`src/rtl/serial_pkg.sv`:
```
// Shared encodings for the bit-serial subtractor: FSM state codes and counter sizing.
package serial_pkg;

    localparam logic [1:0] ST_IDLE  = 2'd0;
    localparam logic [1:0] ST_SHIFT = 2'd1;
    localparam logic [1:0] ST_DONE  = 2'd2;

    // Bit counter must reach WIDTH-1.
    function automatic int cnt_width(input int width);
        return (width > 1) ? $clog2(width) : 1;
    endfunction

endpackage

```
`src/rtl/serial_sub_if.sv`:
```
// Operand/result bundle of serial_sub; o_ZERO exists only with SERIAL_SUB_ZFLAG_EN.
interface serial_sub_if #(parameter int WIDTH = 16);
  logic             i_CEN;
  logic             i_START;
  logic [WIDTH-1:0] i_A;
  logic [WIDTH-1:0] i_B;
  logic             i_BIN;
  logic             o_BUSY;
  logic             o_DONE;
  logic             o_D;
  logic             o_D_VALID;
  logic [WIDTH-1:0] o_Q;
  logic             o_BOUT;
`ifdef SERIAL_SUB_ZFLAG_EN
  logic             o_ZERO;
`endif

  modport slave (
    input  i_CEN, i_START, i_A, i_B, i_BIN,
`ifdef SERIAL_SUB_ZFLAG_EN
    output o_ZERO,
`endif
    output o_BUSY, o_DONE, o_D, o_D_VALID, o_Q, o_BOUT
  );

  modport master (
    output i_CEN, i_START, i_A, i_B, i_BIN,
`ifdef SERIAL_SUB_ZFLAG_EN
    input  o_ZERO,
`endif
    input  o_BUSY, o_DONE, o_D, o_D_VALID, o_Q, o_BOUT
  );
endinterface

```
`src/rtl/fs_cell.sv`:
```
// Combinational one-bit full subtractor: D = A - B - BIN, BOUT set when the bit underflows.
// Zero latency, no flow control.
module fs_cell (
  input  logic i_A,
  input  logic i_B,
  input  logic i_BIN,
  output logic o_D,
  output logic o_BOUT
);
  assign o_D    = i_A ^ i_B ^ i_BIN;
  assign o_BOUT = (~i_A & i_B) | (~(i_A ^ i_B) & i_BIN);
endmodule

```
`src/rtl/serial_sub.sv`:
```
// Bit-serial LSB-first subtractor Q = A - B - BIN; optional zero flag under SERIAL_SUB_ZFLAG_EN.
// Latency: WIDTH enabled edges after the start edge; i_CEN=0 freezes everything, start ignored while busy.
module serial_sub
  import serial_pkg::*;
#(
  parameter int WIDTH = 16
) (
  input  logic         i_EMUCLK,
  input  logic         i_RST,
  serial_sub_if.slave  bus
);
  localparam int CW = cnt_width(WIDTH);

  typedef enum logic [1:0] {
    IDLE  = ST_IDLE,
    SHIFT = ST_SHIFT,
    DONE  = ST_DONE
  } state_t;

  state_t           state;
  state_t           state_nxt;
  logic [WIDTH-1:0] sh_a;
  logic [WIDTH-1:0] sh_b;
  logic [WIDTH-1:0] q;
  logic             borrow;
  logic             borrow_nxt;
  logic             bout;
  logic [CW-1:0]    cnt;
  logic             d;
  logic             load;
  logic             shift_en;
  logic             last_bit;
`ifdef SERIAL_SUB_ZFLAG_EN
  logic             acc;
  logic             zero;
`endif

  fs_cell u_fs (
    .i_A    (sh_a[0]),
    .i_B    (sh_b[0]),
    .i_BIN  (borrow),
    .o_D    (d),
    .o_BOUT (borrow_nxt)
  );

  assign last_bit = (cnt == CW'(WIDTH - 1));
  assign shift_en = (state == SHIFT) && bus.i_CEN;

  always_comb begin
    state_nxt = state;
    load      = 1'b0;
    unique case (state)
      IDLE: begin
        if (bus.i_CEN && bus.i_START) begin
          load      = 1'b1;
          state_nxt = SHIFT;
        end
      end
      SHIFT: begin
        if (bus.i_CEN && last_bit) begin
          state_nxt = DONE;
        end
      end
      DONE: begin
        if (bus.i_CEN) begin
          // A start held in DONE reloads directly, skipping IDLE.
          load      = bus.i_START;
          state_nxt = bus.i_START ? SHIFT : IDLE;
        end
      end
      default: state_nxt = IDLE;
    endcase
  end

  always_ff @(posedge i_EMUCLK) begin
    if (i_RST) begin
      state  <= IDLE;
      sh_a   <= '0;
      sh_b   <= '0;
      q      <= '0;
      borrow <= 1'b0;
      bout   <= 1'b0;
      cnt    <= '0;
`ifdef SERIAL_SUB_ZFLAG_EN
      acc    <= 1'b0;
      zero   <= 1'b0;
`endif
    end else begin
      state <= state_nxt;
      if (load) begin
        sh_a   <= bus.i_A;
        sh_b   <= bus.i_B;
        borrow <= bus.i_BIN;
        cnt    <= '0;
        q      <= '0;
        bout   <= 1'b0;
`ifdef SERIAL_SUB_ZFLAG_EN
        acc    <= 1'b0;
        zero   <= 1'b0;
`endif
      end else if (shift_en) begin
        sh_a   <= sh_a >> 1;
        sh_b   <= sh_b >> 1;
        q      <= {d, q[WIDTH-1:1]};
        borrow <= borrow_nxt;
        cnt    <= cnt + CW'(1);
        // Result flags are latched on the final bit so they outlive DONE.
        if (last_bit) begin
          bout <= borrow_nxt;
        end
`ifdef SERIAL_SUB_ZFLAG_EN
        acc <= acc | d;
        if (last_bit) begin
          zero <= ~(acc | d);
        end
`endif
      end
    end
  end

  assign bus.o_BUSY    = (state == SHIFT);
  assign bus.o_D_VALID = (state == SHIFT);
  assign bus.o_DONE    = (state == DONE);
  assign bus.o_D       = d;
  assign bus.o_Q       = q;
  assign bus.o_BOUT    = bout;
`ifdef SERIAL_SUB_ZFLAG_EN
  assign bus.o_ZERO    = zero;
`endif
endmodule
```
`src/flat_wrapper.sv`:
```
// flat-port wrapper written by rule: the top's interface ports become plain ports
module serial_sub_flat import serial_pkg::*;
#(
  parameter int WIDTH = 16
)
  (i_EMUCLK, i_RST, bus_i_CEN, bus_i_START, bus_i_A, bus_i_B, bus_i_BIN, bus_o_BUSY, bus_o_DONE, bus_o_D, bus_o_D_VALID, bus_o_Q, bus_o_BOUT);
  serial_sub_if #(.WIDTH(WIDTH)) bus_i ();
  input  logic i_EMUCLK;
  input  logic i_RST;
  input wire logic [$bits(bus_i.i_CEN)-1:0] bus_i_CEN;
  input wire logic [$bits(bus_i.i_START)-1:0] bus_i_START;
  input wire logic [$bits(bus_i.i_A)-1:0] bus_i_A;
  input wire logic [$bits(bus_i.i_B)-1:0] bus_i_B;
  input wire logic [$bits(bus_i.i_BIN)-1:0] bus_i_BIN;
  output wire logic [$bits(bus_i.o_BUSY)-1:0] bus_o_BUSY;
  output wire logic [$bits(bus_i.o_DONE)-1:0] bus_o_DONE;
  output wire logic [$bits(bus_i.o_D)-1:0] bus_o_D;
  output wire logic [$bits(bus_i.o_D_VALID)-1:0] bus_o_D_VALID;
  output wire logic [$bits(bus_i.o_Q)-1:0] bus_o_Q;
  output wire logic [$bits(bus_i.o_BOUT)-1:0] bus_o_BOUT;
  assign bus_i.i_CEN = bus_i_CEN;
  assign bus_i.i_START = bus_i_START;
  assign bus_i.i_A = bus_i_A;
  assign bus_i.i_B = bus_i_B;
  assign bus_i.i_BIN = bus_i_BIN;
  assign bus_o_BUSY = bus_i.o_BUSY;
  assign bus_o_DONE = bus_i.o_DONE;
  assign bus_o_D = bus_i.o_D;
  assign bus_o_D_VALID = bus_i.o_D_VALID;
  assign bus_o_Q = bus_i.o_Q;
  assign bus_o_BOUT = bus_i.o_BOUT;
  serial_sub #(.WIDTH(WIDTH)) u_core (.i_EMUCLK(i_EMUCLK), .i_RST(i_RST), .bus(bus_i));
endmodule
```
`config.mk`:
```
export PLATFORM = ihp-sg13g2
export DESIGN_NAME = serial_sub_flat
export DESIGN_NICKNAME = d
export VERILOG_FILES = /design/src/rtl/serial_pkg.sv /design/src/rtl/serial_sub_if.sv /design/src/rtl/fs_cell.sv /design/src/rtl/serial_sub.sv /design/src/flat_wrapper.sv
export SDC_FILE = /design/constraint.sdc
export NUM_CORES = 1
export LEC_CHECK = 0
export ABC_AREA = 1
export ABC_CLOCK_PERIOD_IN_PS = 1000
export BUFFER_PORTS_ARGS = -buffer_cell sg13g2_buf_2
export CORE_MARGIN = 20
export CORE_UTILIZATION = 50
export DETAILED_ROUTE_END_ITERATION = 6
export PLACE_DENSITY = 0.88
export SLEW_MARGIN = 25
export SYNTH_ARGS = -nofsm -noshare
export SYNTH_HDL_FRONTEND = slang
export SYNTH_SLANG_ARGS = --single-unit
export TNS_END_PERCENT = 10
```
`constraint.sdc`:
```
create_clock -name i_EMUCLK -period 1 [get_ports i_EMUCLK]
set_clock_uncertainty 0.1 [all_clocks]
set_input_delay 0.2 -clock i_EMUCLK [delete_from_list [all_inputs] [get_ports i_EMUCLK]]
set_output_delay 0.2 -clock i_EMUCLK [all_outputs]
set_load 0.02 [all_outputs]
```
==> results of run 1 <==
==> power breakdown <==
group	internal [uW]	switching, uW	total [uW]
clock network	332	441	773
logic	294	280	575
registers	3140	40.4	3180
==> logic make-up (layout without fill, tap and decap cells) <==
family	Yosys count	count (layout)	synth area share [%]
simple gates	104	104	18.67
compound gates	96	96	19.99
flops	56	56	53.88
other cells	1	56	0.1426
xor+xnor	2	2	0.5702
buf+inv	38	140	6.736
==> sequential cells by signal, indices dropped and copies added, names as in the netlist <==
name and count:
u_core.borrow 1, u_core.state 2, u_core.sh_b 16, u_core.cnt 4
u_core.bus.o_BOUT 1, u_core.sh_a 16, u_core.bus.o_Q 16
==> synthesized netlist by cell type <==
library cell  count  area [sq um]
a21oi_2          27         391.9
nor2_1           11         79.83
inv_2             1         7.258
tiehi             1         7.258
inv_1            16         87.09
nor3_1            3         27.22
buf_4             1         14.52
dfrbpq_1         56          2743
buf_8             4         94.35
inv_8             1         18.14
nand2b_1          4         36.29
xnor2_1           1         14.52
nand2_2          29         315.7
nor2b_1          33         299.4
buf_2             7         63.50
buf_1             8         58.06
nand2_1          16         116.1
a21oi_1          52         471.7
xor2_1            1         14.52
nor2_2            2         21.77
nand3_1           6         54.43
o21ai_1          17         154.2
==> through the flow <==
step | instance area [sq um] | power [uW] | setup TNS [ps] | hold WS (ps)
after floorplan | 5490 | 3497 | 0 | 168.4
after global placement | 6401 | 3686 | -3308 | 182.8
after detailed placement | 6401 | 3702 | -4152 | 190.9
after CTS | 6770 | 4512 | -1170 | 33.98
after global routing | 6860 | 4675 | -5055 | 28.15
final | 6860 | 4528 | -2757 | 43.87
==> tightest hold or removal path, stage by stage <==
cell and delay (ps):
buf_2 60, nand2_1 40, a21oi_1 50
==> what timing repair did <==
item / in CTS / in global routing
pin swaps: 13 / 2
setup endpoints to repair: 48 / 56
setup buffers: 6 / 3
gates resized for setup: 22 / 13
==> worst paths after layout <==
| check | cells past startpoint | slack [ps] | endpoint | start |
|---|---|---|---|---|
| min reg2reg | 2 | 200 | u_core.bus.o_Q[0]$_SDFFE_PP0P_ | u_core.bus.o_Q[1]$_SDFFE_PP0P_ |
| max reg2reg | 9 | -120 | u_core.sh_b[3]$_SDFFE_PP0P_ | u_core.state[1]$_SDFFE_PP0P_ |
| min | 3 | 40 | u_core.sh_b[15]$_SDFFE_PP0P_ | bus_i_B[15] |
| max | 4 | -160 | bus_o_D | u_core.sh_b[0]$_SDFFE_PP0P_ |
==> routing by layer <==
| metal | vias to the layer above | global-route usage [%] | part of all wire (%) |
|---|---|---|---|
| Metal5 | - | 0 | 0 |
| Metal4 | 0 | 0.1187 | 3.9 |
| Metal3 | 59 | 9.907 | 38 |
| Metal2 | 1068 | 20.51 | 58 |
| Metal1 | 1277 | - | - |
==> cell type report <==
class | instances | area [sq um]
Clock buffer | 9 | 130.6
Fill cell | 414 | 2620
Inverter | 18 | 117.9
Multi-Input combinational cell | 202 | 2030
Sequential cell | 56 | 2747
Tie cell | 56 | 406.4
Timing Repair Buffer | 113 | 1428
==> flow_summary.ini, run 1 <==
[run_status]
status = finished, violations left
violations = setup timing

[route]
detailroute.via_count = 2404
route.metal4.wl_um = 409
routed_wl_mm = 10.57
ant_nets = 0
wl_metal3_mm = 4.008
firstDrtPassIters = 4
via_per_inst = 5.295
drt_iter0_drc = 169
avgRoutedWirePerCell_um = 23.28
wirelength_metal2_mm = 6.151
drt_drc_violations_left = 0

[finish]
layout_common_cells = 64 x buf_2, 56 x tiehi, 54 x dfrbpq_1
final_common_cell = buf_2
drive_gt1_share_pct = 38.11
final_util_pct = 72.36
finalNonFillerCells = 454
num_antenna_cells = 0
nNetsFinal = 493
area_growth_pct = 34.75

[placed_design]
pre_cts_slack_ps = -142.1
dp_cells = 436
port-buffer-count = 57
gp_congestion = 0.5294
dp_hpwl_mm = 7.777

[clock_tree]
cts_buffers = 9
cts_root_buf = buf_4
htree_levels = 3
clk_latency_ps = 230
numClockSinks = 56
tritoncts = done
clk_pin_slew_ps = 50
cts_hold_buf = 0
clk_path_buf_depth = 2

[setup_path]
critical_path.top_delay_family = XOR/XNOR gates
arrival_ps = 860
cp.required_ps = 700
path_cells = xnor2_1 > xor2_1 > inv_1 > buf_2
cp_num_buf_inv = 2
slowest_delay_ps = 200
crit_fanout = 2
slowest_stage = dfrbpq_2
startpoint_type = flip-flop
path_class = flip-flop to output port
cp-end-kind = output port

[grt]
grt_pass1_vias = 2512
grt_pass1_wl_mm = 16.23
antenna_found_initial = 0
grt_overflow = 0
grt_usage_pct = 7.287
grt_start_max_net_pins = 9

[sta]
finalCritPeriodShare_pct = 115.5
hold_viol = 0
worst_pin_slew_ps = 225.6
period_minus_slack_ps = 1155
drv_fanout = 0
finalMaxSlewViolations = 0
rsz0062_at_grt = true
setup_viol = 45
max_freq_mhz = 865.8
final.setup.worst_slack_ps = -155.0
slew_headroom_pct = 91.00

[floorplan]
rows = 25
fp.dieH_um = 140.9
core_sq_um = 9480
die_width_um = 140.9
taps = 0
die-area_sq_um = 19850
io_pins = 58
start_util_pct = 53.70

[synth]
syn_area_sq_um = 5091
avgSynthCellArea_sq_um = 17.14
yosys_warnings = 1
syn-instance-count = 297
yosysSeqAreaShare_pct = 53.88
synth.distinct_cells = 22
ys_ff_latch = 56

[power_and_ir_drop]
p_per_area_nw_per_um2 = 660.0
ir_drop_v = 0.005360
leakage_uw = 0.2161

[job]
drv_cap = 0

[hold_path]
hp-class = primary input to flip-flop
Power figures use the tool's default switching activity.
==> run 2: changes to the inputs <==
--- a/config.mk
+++ b/config.mk
@@ -11,9 +11,10 @@
 export CORE_MARGIN = 20
 export CORE_UTILIZATION = 50
 export DETAILED_ROUTE_END_ITERATION = 6
-export PLACE_DENSITY = 0.88
+export PLACE_DENSITY = 0.87
 export SLEW_MARGIN = 25
 export SYNTH_ARGS = -nofsm -noshare
 export SYNTH_HDL_FRONTEND = slang
+export SYNTH_HIERARCHICAL = 1
 export SYNTH_SLANG_ARGS = --single-unit
 export TNS_END_PERCENT = 10
==> run 2 against run 1 <==
  * The run still ends with setup timing unresolved
  * Combinational power decreased by 2%
  * Maximum frequency increased by 3.3%
  * Non-clock buffer count increased by 1
  * Area after synthesis increased by 1.8%
  * Die area increased by 1.3%
  * Synthesized cell count increased by 0.34%
  * Count of clock-buffer cells in the layout unchanged
  * Hold slack improved by 4.2 ps
  * Via count increased by 0.96%
  * Design area increased by 0.61%
  * Largest power group unchanged
  * Highest routed layer unchanged
==> flow_summary.ini, run 2 <==
[run_status]
status = finished, violations left
violations = setup timing

[route]
drt_drc_violations_left = 0
drt_iter0_drc = 166
via_per_inst = 5.322
firstDrtPassIters = 4
ant_nets = 0
route.metal4.wl_um = 400
detailroute.via_count = 2427
wl_metal3_mm = 3.828
wirelength_metal2_mm = 6.174
avgRoutedWirePerCell_um = 22.81
routed_wl_mm = 10.40

[floorplan]
rows = 26
die-area_sq_um = 20110
start_util_pct = 52.08
taps = 0
fp.dieH_um = 141.8
die_width_um = 141.8
core_sq_um = 9954
io_pins = 58

[clock_tree]
clk_pin_slew_ps = 50
numClockSinks = 56
cts_buffers = 9
tritoncts = done
cts_root_buf = buf_4
clk_path_buf_depth = 2
clk_latency_ps = 240
cts_hold_buf = 0
htree_levels = 3

[synth]
yosys_warnings = 5
synth_ff_type = dfrbpq_1
synth_area_leaders = dfrbpq_1 53%, a21oi_1 9.1%, a21oi_2 8.1%
synth_top_area_share_pct = 52.92
synth_top_cell_by_area = dfrbpq_1
synth.distinct_cells = 21
yosysSeqAreaShare_pct = 52.92
yosysMostFrequentCell = dfrbpq_1
avgSynthCellArea_sq_um = 17.40
syn-instance-count = 298
ys_ff_latch = 56
syn_area_sq_um = 5184
synth_commonest_cells = 56 x dfrbpq_1, 52 x a21oi_1, 32 x nand2_2

[sta]
finalMaxSlewViolations = 0
slew_headroom_pct = 90.95
final.setup.worst_slack_ps = -118.2
finalCritPeriodShare_pct = 111.8
setup_viol = 37
hold_viol = 0
whs_ps = 48.05
worst_pin_slew_ps = 226.9
drv_fanout = 0
max_freq_mhz = 894.3
rsz0062_at_grt = true
period_minus_slack_ps = 1118

[grt]
gr-usage-metal3_pct = 9.744
use_metal2_pct = 20.45
gr-usage-metal4_pct = 0.3770
grt_pass1_wl_mm = 16.13
grt_usage_pct = 7.287
grt_pass1_vias = 2543
antenna_found_initial = 0
grt_start_max_net_pins = 9
grt_overflow = 0
top_usage_layer = Metal2

[finish]
layout_common_cells = 62 x buf_2, 56 x tiehi, 52 x dfrbpq_1
area_growth_pct = 33.15
drive_gt1_share_pct = 43.20
nNetsFinal = 495
num_antenna_cells = 0
finalNonFillerCells = 456
final_common_cell = buf_2
fill_cells = 443

[power_and_ir_drop]
ir_drop_v = 0.007017
p_per_area_nw_per_um2 = 658.8
leakage_uw = 0.2434

[job]
drv_cap = 0

[placed_design]
dp_hpwl_mm = 7.739
port-buffer-count = 57
dp_cells = 434
pre_cts_slack_ps = -163.0
gp_congestion = 0.4983

[setup_path]
reg2reg_to = u_core/bus.o_BOUT$_SDFFE_PP0P_
reg2reg_depth = 9
r2r_start = u_core/sh_a[0]$_SDFFE_PP0P_
cp-end-kind = flip-flop
arrival_ps = 1130
reg2reg_slack_ps = -120
cp.required_ps = 1010
crit_fanout = 4
path_class = flip-flop to flip-flop
startpoint_type = flip-flop

[hold_path]
holdPathStages = 3
min_from = bus_i_B[15]
hold_path_end = u_core/sh_b[15]$_SDFFE_PP0P_
hp-class = primary input to flip-flop
-- run 2: where the power goes --
part	internal, uW	switching, uW
combinational	283	281
sequential	3140	43.4
clock	333	469
-- run 2: cells by family (layout without fill, tap and decap cells) --
kind of cell | after synthesis | in the layout | synth area share, %
AOI/OAI and AO/OA | 98 | 98 | 20.20
buffers and inverters | 39 | 142 | 8.085
DFF | 56 | 56 | 52.92
other | 1 | 56 | 0.1400
and+or+nand+nor | 104 | 104 | 18.66
-- run 2: through the flow --
| step | setup TNS (ps) | cell area, sq um | power [uW] | util [%] |
|---|---|---|---|---|
| after floorplan | 0 | 5583 | 3511 | - |
| after detailed placement | -5369 | 6352 | 3683 | 63.82 |
| after CTS | -1559 | 6677 | 4497 | 67.08 |
| after global placement | -3964 | 6352 | 3665 | 63.82 |
| after global routing | -3979 | 6902 | 4677 | 69.34 |
| final | -1164 | 6902 | 4547 | 69.34 |
-- run 2: worst max-delay path, cell delays in order (launching register included) --
cell	delay [ps]
dfrbpq_2	230
inv_2	40
nand2_2	30
nand3_1	110
buf_1	100
buf_2	70
nand2_1	40
nor2b_2	130
nand2_1	70
a21oi_1	70
-- run 2: routing by layer --
layer | vias to the layer above | share of wire [%]
Metal3 | 59 | 37
Metal2 | 1077 | 59
Metal4 | 0 | 3.8
Metal1 | 1291 | -
Metal5 | - | 0
-- run 2: timing repair --
| action | 4_1_cts | 5_1_grt |
|---|---|---|
| cloned | 0 | 0 |
| endpoints found under the setup margin | 52 | 58 |
| setup buffers | 7 | 7 |
| pin swaps | 3 | 7 |
| gates resized for setup | 24 | 28 |
-- run 2: how the worst max path moves through the flow --
stage	startpoint	endpoint	cells after the start
after floorplan	u_core/state[1]$_SDFFE_PP0P_	u_core/sh_a[0]$_SDFFE_PP0P_	8
after global routing	u_core/sh_a[0]$_SDFFE_PP0P_	u_core/bus.o_BOUT$_SDFFE_PP0P_	9
after global placement	bus_i_CEN	u_core/sh_a[10]$_SDFFE_PP0P_	7
after CTS	u_core/sh_a[0]$_SDFFE_PP0P_	bus_o_D	5
after detailed placement	bus_i_CEN	u_core/sh_a[9]$_SDFFE_PP0P_	7
final	u_core/sh_a[0]$_SDFFE_PP0P_	u_core/bus.o_BOUT$_SDFFE_PP0P_	9
-- run 2: layout make-up --
cell class / instances / area, sq um / share of cell area (%)
sequential: 56 / 2751 / 39.85
multi-input combinational: 202 / 2119 / 30.70
timing repair buffer: 114 / 1375 / 19.93
tie: 56 / 406.4 / 5.889
clock buffer: 9 / 130.6 / 1.893
inverter: 19 / 119.8 / 1.735
==> run 3: changes to the inputs <==
--- a/config.mk
+++ b/config.mk
@@ -12,6 +12,7 @@
 export CORE_UTILIZATION = 50
 export DETAILED_ROUTE_END_ITERATION = 6
 export PLACE_DENSITY = 0.87
+export SETUP_SLACK_MARGIN = 0.4
 export SLEW_MARGIN = 25
 export SYNTH_ARGS = -nofsm -noshare
 export SYNTH_HDL_FRONTEND = slang
==> run 3 against run 2 <==
  * The flow still finishes with violations (setup timing)
  * Register-to-register slack worse by 90 ps
  * Sequential power about the same
  * Design area up 7.7%
  * Via count up 13%
  * Count of clock-buffer cells in the layout unchanged
  * Core utilization up 5.3 points
  * Largest cell class unchanged
==> flow_summary.ini, run 3 (same netlist as run 2, synthesis figures left out) <==
[setup_path]
crit_path_start = u_core/state[1]$_SDFFE_PP0P_
path_class = flip-flop to flip-flop
arrival_ps = 1250
r2r_start = u_core/state[1]$_SDFFE_PP0P_
cp-end-kind = flip-flop
cp.required_ps = 1040
startpoint_type = flip-flop
crit_fanout = 4

[clock_tree]
htree_levels = 3
clk_latency_ps = 250
clk_path_buf_depth = 2
cts_root_buf = buf_4
numClockSinks = 56
clk_pin_slew_ps = 60
tritoncts = done
cts_buffers = 9

[floorplan]
rows = 26
core_sq_um = 9954
die_width_um = 141.8
start_util_pct = 52.08
fp.dieH_um = 141.8
taps = 0
die-area_sq_um = 20110
io_pins = 58

[power_and_ir_drop]
seq_power_share_pct = 68.3
p_switching_uw = 861.6
p_comb_share_pct = 14.2
p_per_area_nw_per_um2 = 629.7
p_int_uw = 3818
ir_drop_v = 0.007788
leakage_uw = 0.2299
p_sw_share_pct = 18.41
clockPowerShare_pct = 17.5

[grt]
grt_overflow = 0
antenna_found_initial = 0
grt_usage_pct = 8.320
grt_start_max_net_pins = 9
grt_pass1_vias = 2689
grt_pass1_wl_mm = 18.33

[route]
via_per_inst = 5.903
drt_iter0_drc = 311
firstDrtPassIters = 4
ant_nets = 0
routed_wl_mm = 13.42
detailroute.via_count = 2751
drt_drc_violations_left = 0
avgRoutedWirePerCell_um = 28.80

[sta]
final.setup.worst_slack_ps = -210.1
whs_ps = 30.76
hold_viol = 0
setup_viol = 60
max_freq_mhz = 826.4
finalCritPeriodShare_pct = 121.0
period_minus_slack_ps = 1210
worst_pin_slew_ps = 265.4
slew_headroom_pct = 89.42
drv_fanout = 0
finalMaxSlewViolations = 0
rsz0062_at_grt = true

[finish]
multi_input_area_sq_um = 2203
layout_common_cells = 56 x tiehi, 53 x buf_2, 49 x a21oi_2
final_util_pct = 74.66
area_growth_pct = 43.37
drive_gt1_share_pct = 49.57
num_antenna_cells = 0
seq_area_sq_um = 2778
final_common_cell = tiehi
fill_cells = 389
nNetsFinal = 505

[hold_path]
min_from = i_RST
hp-class = primary input to flip-flop

[placed_design]
dp_hpwl_mm = 8.040
gp_congestion = 0.4938
port-buffer-count = 57
pre_cts_slack_ps = -137.3

[run_status]
status = finished, violations left
violations = setup timing

[job]
drv_cap = 0
[run 3: stage by stage]
| step | cells | power (uW) | instance area (sq um) | TNS, ps |
|---|---|---|---|---|
| 2_1_floorplan | 353 | 3529 | 5704 | 0 |
| 3_3_place_gp | 439 | 3691 | 6463 | -4264 |
| 3_5_place_dp | 439 | 3712 | 6463 | -5192 |
| 4_1_cts | 461 | 4582 | 7187 | -1257 |
| 5_1_grt | 466 | 4807 | 7432 | -9192 |
| 6_report | 466 | 4680 | 7432 | -6786 |
[run 3: final timing paths]
check	endpoint	slack, ps	cells past startpoint
setup reg to reg	u_core/sh_b[14]$_SDFFE_PP0P_	-210	9
setup / recovery	u_core/sh_b[14]$_SDFFE_PP0P_	-210	9
hold / removal	u_core/sh_a[0]$_SDFFE_PP0P_	30	2
hold reg to reg	u_core/sh_b[2]$_SDFFE_PP0P_	210	2
[run 3: repair_timing]
item                                   CTS  global route
pin swaps                               18            19
hold buffers                             0             0
setup endpoints to repair               77            77
endpoints found under the hold margin    0             0
resized for setup                       60            37
setup buffers                           13             5
[run 3: critical path: stages, from the launching register on]
cell and delay [ps]:
dfrbpq_2 200, inv_2 40, nand3_1 160, buf_8 140
buf_8 80, buf_8 70, nand3_1 60, nand2_1 100
nor2b_1 100, nor2b_1 50
[run 3: per-layer routing]
metal	wire length, um	up-vias	global-route usage, %
Metal3	4645	140	10.22
Metal5	3	-	0
Metal4	1008	2	0.2828
Metal2	7765	1301	24.69
Metal1	-	1308	-
[run 3: power by group through the flow]
| stage | sequential, uW | combinational (uW) | clock [uW] |
|---|---|---|---|
| after global placement | 3220 | 472 | 0 |
| after floorplan | 3230 | 303 | 0 |
| final | 3200 | 664 | 818 |
| after detailed placement | 3220 | 488 | 0 |
| after CTS | 3190 | 584 | 805 |
| after global routing | 3200 | 705 | 903 |
[run 3: area by class of cell]
type / instances / share of cell area, %
flip-flops and latches: 56 / 37.38
tie cells: 56 / 5.469
multi-input cells: 202 / 29.64
clock buffers: 9 / 1.758
inverters: 19 / 1.782
repair buffers: 124 / 23.97
